[src/rtl/alu_srcb_stage.sv]
// Registered operand-B source select for the ALU, buffered by a 2-entry skid buffer.
// Optional feature macro: ALUSRCB_STALL_CNT_EN adds a saturating stall counter output.
module alu_srcb_stage #(
  parameter int WIDTH   = 32,
  parameter int IMM_W   = 16,
  parameter int INC_VAL = 4,
  parameter int SHAMT   = 2
) (
  input  logic             clk,
  input  logic             reset_n,
  input  logic [1:0]       selector,
  input  logic [WIDTH-1:0] data_memB,
  input  logic [IMM_W-1:0] imm,
  input  logic             in_valid,
  output logic             in_ready,
  output logic [WIDTH-1:0] src_B,
  output logic [1:0]       src_sel_q,
  output logic             out_valid,
  input  logic             out_ready
`ifdef ALUSRCB_STALL_CNT_EN
  ,
  output logic [15:0]      stall_cnt
`endif
);

  typedef enum logic [1:0] {EMPTY, ONE, FULL} state_t;

  state_t           state, state_nxt;
  logic [WIDTH-1:0] imm_sext, operand, s_data;
  logic [1:0]       s_sel;
  logic             s_valid, accept, consume;
  logic             load_m, load_s, pop_s;

  // A signed size cast sign-extends and also covers IMM_W == WIDTH.
  assign imm_sext = WIDTH'($signed(imm));

  // NOTE: every combinational output gets a default first, so no path can infer a latch.
  always_comb begin
    operand = data_memB;
    unique case (selector)
      2'b00: operand = data_memB;
      2'b01: operand = WIDTH'(INC_VAL);
      2'b10: operand = imm_sext << SHAMT;
      2'b11: operand = imm_sext;
      default: operand = data_memB;
    endcase
  end

  // Occupancy alone decides both valids, so in_ready comes straight off the state register.
  assign out_valid = (state != EMPTY);
  assign s_valid   = (state == FULL);
  assign in_ready  = !s_valid;
  assign accept    = in_valid & in_ready;
  assign consume   = out_valid & out_ready;

  always_comb begin
    state_nxt = state;
    load_m    = 1'b0;
    load_s    = 1'b0;
    pop_s     = 1'b0;
    unique case (state)
      EMPTY: begin
        if (accept) begin
          load_m    = 1'b1;
          state_nxt = ONE;
        end
      end
      ONE: begin
        if (consume && accept) begin
          load_m = 1'b1;
        end else if (consume) begin
          state_nxt = EMPTY;
        end else if (accept) begin
          load_s    = 1'b1;
          state_nxt = FULL;
        end
      end
      FULL: begin
        // in_ready is low here, so only the skid-to-main move can happen.
        if (consume) begin
          pop_s     = 1'b1;
          state_nxt = ONE;
        end
      end
      default: state_nxt = EMPTY;
    endcase
  end

  // NOTE: sequential state uses non-blocking assignments so all registers update together.
  always_ff @(posedge clk or negedge reset_n) begin
    if (!reset_n) state <= EMPTY;
    else          state <= state_nxt;
  end

  always_ff @(posedge clk or negedge reset_n) begin
    if (!reset_n) begin
      src_B     <= '0;
      src_sel_q <= 2'b00;
      s_data    <= '0;
      s_sel     <= 2'b00;
    end else begin
      if (load_m) begin
        src_B     <= operand;
        src_sel_q <= selector;
      end else if (pop_s) begin
        src_B     <= s_data;
        src_sel_q <= s_sel;
      end
      if (load_s) begin
        s_data <= operand;
        s_sel  <= selector;
      end
    end
  end

`ifdef ALUSRCB_STALL_CNT_EN
  always_ff @(posedge clk or negedge reset_n) begin
    if (!reset_n)                                    stall_cnt <= '0;
    else if (out_valid && !out_ready && stall_cnt != 16'hFFFF) stall_cnt <= stall_cnt + 16'd1;
  end
`endif

endmodule

[config.mk]
export PLATFORM = asap7
export DESIGN_NAME = alu_srcb_stage
export DESIGN_NICKNAME = d
export VERILOG_FILES = /design/src/rtl/alu_srcb_stage.sv
export SDC_FILE = /design/constraint.sdc
export NUM_CORES = 1
export LEC_CHECK = 0
export ABC_AREA = 1
export BUFFER_PORTS_ARGS = -buffer_cell BUFx2_ASAP7_75t_R
export CAP_MARGIN = 40
export CORE_MARGIN = 0.75
export CORE_UTILIZATION = 45
export CORNER = TC
export DETAILED_ROUTE_END_ITERATION = 7
export GPL_TIMING_DRIVEN = 0
export PLACE_DENSITY = 0.72
export SKIP_LAST_GASP = 1
export SLEW_MARGIN = 5
export SYNTH_ARGS = -nofsm -noshare
export SYNTH_HDL_FRONTEND = slang
export SYNTH_SLANG_ARGS = --single-unit
[constraint.sdc]
# times in ps, capacitances in fF
create_clock -name clk -period 240 [get_ports clk]
set_input_delay 48 -clock clk [delete_from_list [all_inputs] [get_ports clk]]
set_output_delay 48 -clock clk [all_outputs]
set_load 10 [all_outputs]
After elaboration in Yosys (flattened, before gate mapping)
Cells that the tools add are included.
- register bits: 70
- bits in latches: 0
- RAM bits: 0
- memory bits (read-only): 0
- input bits: 54
- output and inout bits: 36
- word-level logic and storage cells: 42
- memories: 0
- add/subtract/negate cells: 0
- multipliers: 0
- div/mod/pow operators: 0
- $lt $le $gt $ge: 0
- equal/unequal tests: 9
- shift-type cells: 0
- muxes and demuxes: 19
- bitwise logic cells: 2
- reduce and logical (&&, ||, !) cells: 7
- operator list (operator ; count):
    32-bit case mux with 4 select lines ; 1
    32-bit two-way mux ; 2
    2-bit two-way mux ; 7
    1-bit two-way mux ; 7
    2-bit == test, second input constant ; 3
    2-bit case mux with 3 select lines ; 1
    2-bit by 1-bit == test with 1-bit output, second input constant ; 2
    2-bit logical NOT ; 2
    2-bit inequality test, second input constant ; 2
    4-bit AND reduction ; 1
    2-bit nonzero test ; 2
    3-bit inequality test, second input constant ; 1
    1-bit bitwise AND ; 2
    2-bit by 1-bit inequality test with 1-bit output, second input constant ; 1
    1-bit case mux with 2 select lines ; 1
    1-bit logical AND ; 1
    1-bit logical NOT ; 1

Logic depth before layout (Yosys ltp)
Gate-level depths: netlist of the first run.
- word-level depth: 7
- mapped depth: 7
- mapped depth without buffers: 6

Least setup slack after synthesis of the first run
OpenSTA, ideal clock, no wires.
- path kind: register -> register
- start: reg state[1]
- end: reg src_B[0]
- arrival: 219.4 ps
- required time: 215.2 ps
- setup slack: -4.2 ps
- stages on the path, launching flop included: 7
- path buffers: 1
- cell sequence: DFFASRHQNx1 -> NAND2x1 -> NOR2x2 -> INVx4 -> BUFx3 -> AOI211x1 -> OAI21x1
- cells in the longest elaborated chain, start to end: 7
- RTL lines (what ; RTL line ; RTL):
    start, declared ; 28 ; state_t state, state_nxt;
    start signal, assigned ; 92 ; else state <= state_nxt;
    2-bit == test ; 51, 61 ;
    1-bit logical NOT ; 52 ; assign in_ready = !s_valid;
    1-bit bitwise AND ; 53 ; assign accept = in_valid & in_ready;
    1-bit logical AND ; 69 ; if (consume && accept) begin
    1-bit two-way mux ; 69 ;
    1-bit case mux with 2 select lines ; 61 ; unique case (state)
    32-bit two-way mux / 2-bit nonzero test (equally long branches) ; n/a ;
    end signal, assigned ; 103 ; src_B <= operand;
    end signal, assigned ; 106 ; src_B <= s_data;
    end, declared ; 16 ; output logic [WIDTH-1:0] src_B,
Parallel ways exist; a longest one is shown, timed or not.
A chain may end at the register's enable or synchronous reset.

Final worst setup path of the first run
- start: reg state[0]
- end: reg src_B[3]
Same word-level chain as after synthesis.

==> results.toml, run 1 <==
[route]
via_per_inst = 6.27
vias = 4575
starting_drt_drc_count = 84
antenna_violating_nets_post_route = 0
wl_um = 1340
drcViolationCount = 0
avgRoutedWirePerCell_um = 1.84
drt_pre_antenna_iters = 2

[job]
cap_violations = 0

[sta]
unrepaired_setup_endpoints_after_global_routing = "true"
timing.final.crit_share = 1.03
slew-limit-headroom = 0.648
final-setup-viol-count = 29
final_max_slew_viol_count = 0
worst_clock_skew_ps = 3.39
hold_violations = 0
post-route-min-period_ps = 247
max_freq_mhz = 4050
holdWs_ps = 11.1
timing_worst_slew_pin_value_ps = 113
layout_setup_ws_ps = -7.11

[clocking]
tritoncts = "done"
clkLatencyLatePin_ps = 63
inserted_clock_buffers = 9
clock-sinks = 70
clk_pin_slew_ps = 22
cts_root_buffer = "BUFx4"
cts-htree-levels = 3
clock_path_buffers = 2

[global_routing]
globalRouteOverflowTotal = 0
grt.total_usage = 0.0966
grt_pass1_vias = 4454
grt_max_degree = 31
grt_pass1_wl_um = 2140

[critical_path]
critical_path.startpoint_type = "flip-flop"
path_class = "reg -> reg"
largest_fanout_on_the_critical_path = 10
critical_path_s_largest_stage_delay_ps = 64
cp.required_ps = 286
crit_path_cells = "BUFx3 -> NOR2x2 -> NOR2x2 -> INVx5 -> BUFx12f -> NOR3x1 -> OAI21x1"
critPathMostFrequentCell = "NOR2x2"
timing.critical_path.to_type = "flip-flop"
cp_slowest_cell = "DFFASRHQNx1"
worst-endpoint-arrival_ps = 293

[synthesis]
syn-instance-count = 447
yosys.area.top_type = "DFFASRHQNx1"
synth.distinct_cells = 24
dominantRegCellSynth = "DFFASRHQNx1"
yosysSeqAreaShare = 0.426
netlist_area_um2 = 62.3
synth.area.top_cells = "DFFASRHQNx1, OAI21x1, NOR2x1"
post_synthesis_area_per_instance_um2 = 0.139
yosys_warnings = 1
post_synthesis_async_set_or_reset_flop_share = 1.00
synth_top_area_frac = 0.426
postSynthRegisterBits = 70

[placed_design]
pre_cts_slack_ps = -22.0
routabilityCongestion = 0.573
port-buffer-count = 88
place.detailed.instances = 692
dp_hpwl_um = 990

[outcome]
run_status = "finished with violations"
failed_checks = "negative setup slack"

[die]
boundaryPins = 90
die-area_um2 = 176
initial_core_utilization = 0.458
placementRows = 43
die_w_um = 13.3
die_h_um = 13.3
core-area_um2 = 136

[layout]
final-instance-count-excl-fill = 730
multi_input_area_um2 = 30.9
finalNetCount = 693
drive_above_1_share = 0.325
areaGrowthSynthToFinish_pct = 30.0
filler_cell_count = 733
layout.area.seq_um2 = 26.5
most_frequent_cells_in_the_layout = "BUFx2, DFFASRHQNx1, TIEHIx1"
final_common_cell = "BUFx2"
num_antenna_cells = 0

[worst_hold_path]
worstHoldPathType = "in -> reg"

[pwr]
power_w = 0.00145
p_per_area_nw_per_um2 = 17900
vdd_ir_drop_max_v = 0.00619
leak_pwr_nw = 57.8
path summary, 6_finish.rpt:
kind,from,to,slack (ps),cells after the start
min,selector[0],s_sel[0],11,2
max in group asynchronous,reset_n,src_B[2],122,4
min in group asynchronous,reset_n,src_B[26],12,2
min reg2reg,s_data[9],s_data[9],56,1
max,state[0],src_B[3],-7,7
max reg2reg,state[0],src_B[3],-7,7
cells by family after synthesis:
logic type	count (synthesis)	synth area share
other	1	0.000702
AO/OA/AOI/OAI	137	0.242
AND/OR/NAND/NOR	153	0.250
buffers and inverters	86	0.0812
flip-flops	70	0.426
sequential cells by signal, indices dropped and copies added (netlist names):
name	count
src_sel_q	2
s_data	32
src_B	32
s_sel	2
state	2
critical path: cells and delay by family (launching register included):
| family | cells | cell delay (ps) |
|---|---|---|
| and+or+nand+nor | 3 | 62 |
| AOI/OAI and AO/OA | 1 | 14 |
| buffers and inverters | 3 | 84 |
| DFF | 1 | 64 |
metrics by stage:
| stage | utilization | TNS (ps) | area [µm²] |
|---|---|---|---|
| floorplan | - | -13.0 | 65.4 |
| global placement | 0.546 | -692 | 74.3 |
| detailed placement | 0.551 | -890 | 74.9 |
| CTS | 0.583 | -97.0 | 79.3 |
| global route | 0.596 | -462 | 81.0 |
| finish | 0.596 | -144 | 81.0 |
power by group:
| part | total (W) | switching [W] | internal (W) |
|---|---|---|---|
| logic | 0.000671 | 0.000427 | 0.000244 |
| registers | 0.000535 | 0.0000740 | 0.000461 |
| clock network | 0.000241 | 0.000117 | 0.000125 |
cell usage after synthesis (4+ instances only):
master,number
NOR2x1,62
AO21x1,35
INVx1,55
NAND2x1,36
DFFASRHQNx1,70
BUFx2,10
NAND3x1,4
BUFx3,16
OAI21x1,61
AND2x2,20
OA21x2,20
NOR3x1,23
OAI22x1,10
AOI21x1,8
layer usage:
metal | vias up | wire length (µm) | GRT usage | part of all wire
M5 | 0 | 51 | 0.0382 | 0.038
M7 | - | 0 | 0 | 0
M6 | 0 | 0 | 0 | 0
M3 | 296 | 672 | 0.199 | 0.50
M1 | 1752 | - | - | -
M2 | 2468 | 486 | 0.207 | 0.36
M4 | 59 | 133 | 0.0289 | 0.099
final cells by class:
| cell class | instances | area share |
|---|---|---|
| clock buffer | 16 | 0.0214 |
| sequential | 70 | 0.327 |
| tie | 70 | 0.0378 |
| buffer | 29 | 0.0534 |
| timing repair buffer | 112 | 0.116 |
| tap | 86 | 0.0309 |
| multi-input combinational | 290 | 0.381 |
| inverter | 57 | 0.0324 |
timing repair:
action                                  4_1_cts  5_1_grt
gates cloned                                  2        3
pin swaps                                     1        0
setup buffers                                 9        6
endpoints found under the setup margin       65       67
gates resized for setup                      48       25
endpoints found under the hold margin        20        1
hold buffers                                  1        1
Note: power is estimated with default switching activity, not from simulation.
==> inputs of run 2 (changes only) <==
--- a/config.mk
+++ b/config.mk
@@ -9,11 +9,11 @@
 export BUFFER_PORTS_ARGS = -buffer_cell BUFx2_ASAP7_75t_R
 export CAP_MARGIN = 40
 export CORE_MARGIN = 0.75
-export CORE_UTILIZATION = 45
+export CORE_UTILIZATION = 50
 export CORNER = TC
 export DETAILED_ROUTE_END_ITERATION = 7
 export GPL_TIMING_DRIVEN = 0
-export PLACE_DENSITY = 0.72
+export PLACE_DENSITY = 0.79
 export SKIP_LAST_GASP = 1
 export SLEW_MARGIN = 5
 export SYNTH_ARGS = -nofsm -noshare
==> run 2 against run 1 <==
The run still ends with negative setup slack unresolved. Design area grew 1.2%. Hold slack lost 2.3 ps. Total power grew 3.1%. Global-route usage grew 0.80 points. Worst setup slack lost 5.7 ps. Critical path depth is the same. Non-clock buffer count grew 3. Combinational power grew 2%. Largest cell class unchanged. Largest power group unchanged. Highest routed layer unchanged.
==> results.toml, run 2 (synthesis gave the netlist of run 1 again) <==
[route]
starting_drt_drc_count = 89
wl_um = 1340
antenna_violating_nets_post_route = 0
vias = 4647
via_per_inst = 6.37
drt_pre_antenna_iters = 4
avgRoutedWirePerCell_um = 1.84
drcViolationCount = 0

[sta]
final_max_slew_viol_count = 0
fin_tns_setup_ps = -247
final-setup-viol-count = 44
timing_worst_slew_pin_value_ps = 105
max_freq_mhz = 3960
slew-limit-headroom = 0.671
timing.final.crit_share = 1.05
post-route-min-period_ps = 253
hold_violations = 0
layout_setup_ws_ps = -12.8
unrepaired_setup_endpoints_after_global_routing = "true"
worst_clock_skew_ps = 4.03

[clocking]
inserted_clock_buffers = 9
clock-sinks = 70
clock_path_buffers = 2
tritoncts = "done"
clkLatencyLatePin_ps = 63
cts-htree-levels = 3
clk_pin_slew_ps = 23
cts_root_buffer = "BUFx4"

[layout]
largest_registers = "s_data x32, src_B x32"
areaGrowthSynthToFinish_pct = 31.6
most_frequent_cells_in_the_layout = "BUFx2, DFFASRHQNx1, TIEHIx1"
final_common_cell = "BUFx2"
finalNetCount = 696
postLayoutCellArea_um2 = 82.0
num_antenna_cells = 0
drive_above_1_share = 0.337

[global_routing]
grt_max_degree = 31
grt_pass1_vias = 4496
grt.total_usage = 0.105
grt_pass1_wl_um = 2160
globalRouteOverflowTotal = 0

[outcome]
run_status = "finished with violations"
failed_checks = "negative setup slack"

[placed_design]
placed_cell_area_um2 = 74.8
port-buffer-count = 88
dp_hpwl_um = 984
routabilityCongestion = 0.561

[pwr]
p_per_area_nw_per_um2 = 18200
share_clk_of_total_power = 0.180
power.switching_w = 0.000640
leak_pwr_nw = 58.5
intPower_w = 0.000852
share_seq_of_total_power = 0.360
p_comb_frac = 0.460
switching_share = 0.429
vdd_ir_drop_max_v = 0.00982

[critical_path]
cp_num_buf_inv = 2
worst-endpoint-arrival_ps = 298
largest_fanout_on_the_critical_path = 10
timing.critical_path.to_type = "flip-flop"
cp_slowest_cell = "DFFASRHQNx1"
path_class = "reg -> reg"
critical_path_s_largest_stage_delay_ps = 66
crit_path_cells = "BUFx3 -> NOR2x2 -> NOR2x2 -> BUFx3 -> NOR3x1 -> NOR2x1 -> NAND2x1"
timing.critical_path.max_delay_family = "simple AND/OR/NAND/NOR gates"
cp.required_ps = 285
critical_path.startpoint_type = "flip-flop"

[die]
core-area_um2 = 123
initial_core_utilization = 0.506
die_h_um = 12.7
die_w_um = 12.7
die-area_um2 = 160
placementRows = 41
boundaryPins = 90

[job]
cap_violations = 0

[worst_hold_path]
worstHoldPathType = "in -> async"
run 2: changes by cell type in the layout (fill, tap and decap cells not counted):
| cell | delta |
|---|---|
| BUFx3 | +5 |
| NOR3x1 | -5 |
| NOR3x2 | +5 |
| BUFx2 | -4 |
| BUFx10 | +3 |
| BUFx6f | -2 |
| BUFx8 | -2 |
| INVx4 | +2 |
| INVx3 | +1 |
| NAND2x1 | -1 |
| NAND2x2 | +1 |
run 2: final timing paths:
path,start,endpoint,slack [ps],depth (start not counted)
min,reset_n,src_B[26],9,2
min in group clk,data_memB[0],src_B[0],11,3
max in group asynchronous,reset_n,s_data[2],127,4
max reg2reg,state[0],src_B[11],-13,7
min reg2reg,s_data[3],s_data[3],55,1
max,state[0],src_B[11],-13,7
run 2: worst reg2reg max path, stage by stage, from the launching register on:
cell,delay (ps)
DFFASRHQNx1,66
BUFx3,30
NOR2x2,18
NOR2x2,28
BUFx3,42
NOR3x1,24
NOR2x1,16
NAND2x1,12
run 2: cell type report:
cell class,count,area [µm²]
Timing Repair Buffer,116,9.78
Fill cell,637,41.1
Sequential cell,70,26.5
Clock inverter,3,0.262
Tap cell,82,2.39
Inverter,57,2.61
Multi-Input combinational cell,290,31.6
Buffer,28,4.07
Tie cell,70,3.06
Clock buffer,13,1.71
run 2: through the flow:
stage          total power (W)  std cells  utilization  setup WS [ps]  hold WS, ps
2_1_floorplan          0.00105        516            -          -1.48         26.8
5_1_grt                0.00154        729        0.666          -19.0         8.97
3_5_place_dp           0.00117        688        0.607          -21.1         56.3
6_report               0.00149        729        0.666          -12.8         8.80
4_1_cts                0.00147        717        0.648          -8.55         2.05
3_3_place_gp           0.00116        686        0.603          -16.4         55.9
run 2: power by group through the flow:
stage | Clock [W] | Sequential (W) | Combinational [W]
after floorplan | 0 | 0.000537 | 0.000508
after global placement | 0 | 0.000544 | 0.000613
after detailed placement | 0 | 0.000546 | 0.000620
after CTS | 0.000271 | 0.000535 | 0.000661
after global routing | 0.000284 | 0.000543 | 0.000713
final | 0.000269 | 0.000537 | 0.000686
run 2: metal layers:
metal / vias up / wire length (µm) / global-route usage
M1: 1753 / - / -
M2: 2515 / 487 / 0.245
M3: 333 / 673 / 0.214
M4: 46 / 149 / 0.0286
M5: 0 / 30 / 0.0253
M6: 0 / 0 / 0
M7: - / 0 / 0
run 2: timing repair:
action	CTS	global route
setup endpoints to repair	65	73
setup buffers	9	11
pin swaps	2	9
hold buffers	1	1
hold endpoints to repair	19	1
gates cloned	3	1
gates resized for setup	54	19
==> inputs of run 3 (changes only) <==
--- a/config.mk
+++ b/config.mk
@@ -7,12 +7,13 @@
 export LEC_CHECK = 0
 export ABC_AREA = 1
 export BUFFER_PORTS_ARGS = -buffer_cell BUFx2_ASAP7_75t_R
-export CAP_MARGIN = 40
+export CAP_MARGIN = 20
 export CORE_MARGIN = 0.75
 export CORE_UTILIZATION = 50
 export CORNER = TC
 export DETAILED_ROUTE_END_ITERATION = 7
 export GPL_TIMING_DRIVEN = 0
+export MAX_ROUTING_LAYER = M5
 export PLACE_DENSITY = 0.79
 export SKIP_LAST_GASP = 1
 export SLEW_MARGIN = 5
==> run 3 against run 2 <==
The run still ends with negative setup slack unresolved. Sequential share of layout area shrank 0.18 points. Clock-buffer cell count is the same. Hold slack lost 0.37 ps. Critical path depth is the same. Largest cell class unchanged. Largest power group unchanged. Sequential cell count is the same. Clock skew shrank 0.20 ps. Combinational power is essentially flat. Worst setup slack gained 1.1 ps. Design area grew 0.57%.
==> results.toml, run 3 (synthesis gave the netlist of run 1 again) <==
[sta]
final_max_slew_viol_count = 0
unrepaired_setup_endpoints_after_global_routing = "true"
fin_tns_setup_ps = -453
max_freq_mhz = 3970
holdWs_ps = 8.43
slew-limit-headroom = 0.670
timing.final.crit_share = 1.05
timing_worst_slew_pin_value_ps = 106
worst_clock_skew_ps = 3.82
layout_setup_ws_ps = -11.6
final-setup-viol-count = 66
post-route-min-period_ps = 252
hold_violations = 0

[global_routing]
grt_pass1_wl_um = 2160
globalRouteOverflowTotal = 0
grt_max_degree = 31
grt_pass1_vias = 4496
grt.total_usage = 0.137

[die]
die-area_um2 = 160
core-area_um2 = 123
placementRows = 41
initial_core_utilization = 0.506
die_w_um = 12.7
boundaryPins = 90
die_h_um = 12.7

[placed_design]
routabilityCongestion = 0.631
port-buffer-count = 88
dp_hpwl_um = 984

[pwr]
p_per_area_nw_per_um2 = 18200
vdd_ir_drop_max_v = 0.00949
leak_pwr_nw = 60.7

[critical_path]
largest_fanout_on_the_critical_path = 10
path_class = "reg -> reg"
critical_path_s_largest_stage_delay_ps = 65
cp.required_ps = 286
critPathMostFrequentCell = "NOR2x2"
worst-endpoint-arrival_ps = 298
crit_path_cells = "BUFx3 -> NOR2x2 -> NOR2x2 -> INVx4 -> BUFx12f -> NOR3x1 -> OAI21x1"
critical_path.startpoint_type = "flip-flop"
cp_slowest_cell = "DFFASRHQNx1"
timing.critical_path.to_type = "flip-flop"

[route]
vias = 4673
starting_drt_drc_count = 85
drt_pre_antenna_iters = 4
via_per_inst = 6.40
drcViolationCount = 0
antenna_violating_nets_post_route = 0
wl_um = 1360
avgRoutedWirePerCell_um = 1.86

[clocking]
clock-sinks = 70
inserted_clock_buffers = 9
cts-htree-levels = 3
clk_pin_slew_ps = 23
clkLatencyLatePin_ps = 63
cts_root_buffer = "BUFx4"
tritoncts = "done"
clock_path_buffers = 2

[layout]
layout.area.seq_um2 = 26.5
most_frequent_cells_in_the_layout = "BUFx2, DFFASRHQNx1, TIEHIx1"
multi_input_area_um2 = 31.4
filler_cell_count = 627
largest_registers = "s_data x32, src_B x32"
final_common_cell = "BUFx2"
areaGrowthSynthToFinish_pct = 32.3
num_antenna_cells = 0
finalNetCount = 697
drive_above_1_share = 0.344

[worst_hold_path]
worstHoldPathType = "in -> async"

[outcome]
failed_checks = "negative setup slack"
run_status = "finished with violations"

[job]
cap_violations = 0
[run 3: cell types whose count changed in the layout (fill, tap and decap cells not counted), sizes merged]
cell / change
BUF: +1
[run 3: path summary, 6_finish.rpt]
kind                       slack (ps)        end  cells after the start         from
hold / removal                      8  src_B[26]                      2      reset_n
setup / recovery                  -12   src_B[3]                      7     state[0]
setup reg to reg                  -12   src_B[3]                      7     state[0]
hold reg to reg                    55  s_data[3]                      1    s_data[3]
min in group clk                   11   s_sel[0]                      2  selector[0]
max in group asynchronous         129   src_B[2]                      4      reset_n
[run 3: layout make-up]
type	count	area share
Tie cell	70	0.0371
Buffer	29	0.0527
Sequential cell	70	0.322
Clock inverter	3	0.00318
Tap cell	82	0.0290
Timing Repair Buffer	116	0.123
Clock buffer	13	0.0207
Multi-Input combinational cell	290	0.381
Inverter	57	0.0316
[run 3: what timing repair did]
item	4_1_cts	5_1_grt
setup buffers	9	8
gates cloned	3	4
resized for setup	54	30
hold endpoints to repair	19	1
hold buffers	1	1
pin swaps	2	5
setup endpoints to repair	65	73
[run 3: per-stage QoR]
step	area [µm²]	cells	power [W]	utilization	setup WS, ps
after detailed placement	74.8	688	0.00117	0.607	-21.2
after global placement	74.2	686	0.00116	0.603	-16.4
final	82.5	730	0.00150	0.670	-11.6
after floorplan	65.4	516	0.00105	-	-1.48
after CTS	79.8	717	0.00147	0.648	-8.64
after global routing	82.5	730	0.00155	0.670	-20.6
[run 3: per-layer routing]
metal,vias up,routed length [µm],track usage,share of wire
M3,329,678,0.212,0.50
M5,0,39,0.0289,0.029
M7,-,0,-,0
M4,54,131,0.0207,0.096
M2,2530,511,0.252,0.38
M1,1760,-,-,-
M6,0,0,-,0
[run 3: critical path: cells and delay by family (launching register included)]
| kind | cells | cell delay [ps] |
|---|---|---|
| DFF | 1 | 65 |
| buffers and inverters | 3 | 85 |
| and+or+nand+nor | 3 | 63 |
| AOI/OAI and AO/OA | 1 | 14 |
[run 3: where the power goes]
part,switching (W),total (W),internal (W)
Clock,0.000129,0.000269,0.000139
Combinational,0.000432,0.000688,0.000256
Sequential,0.0000799,0.000541,0.000461
Total,0.000641,0.00150,0.000856
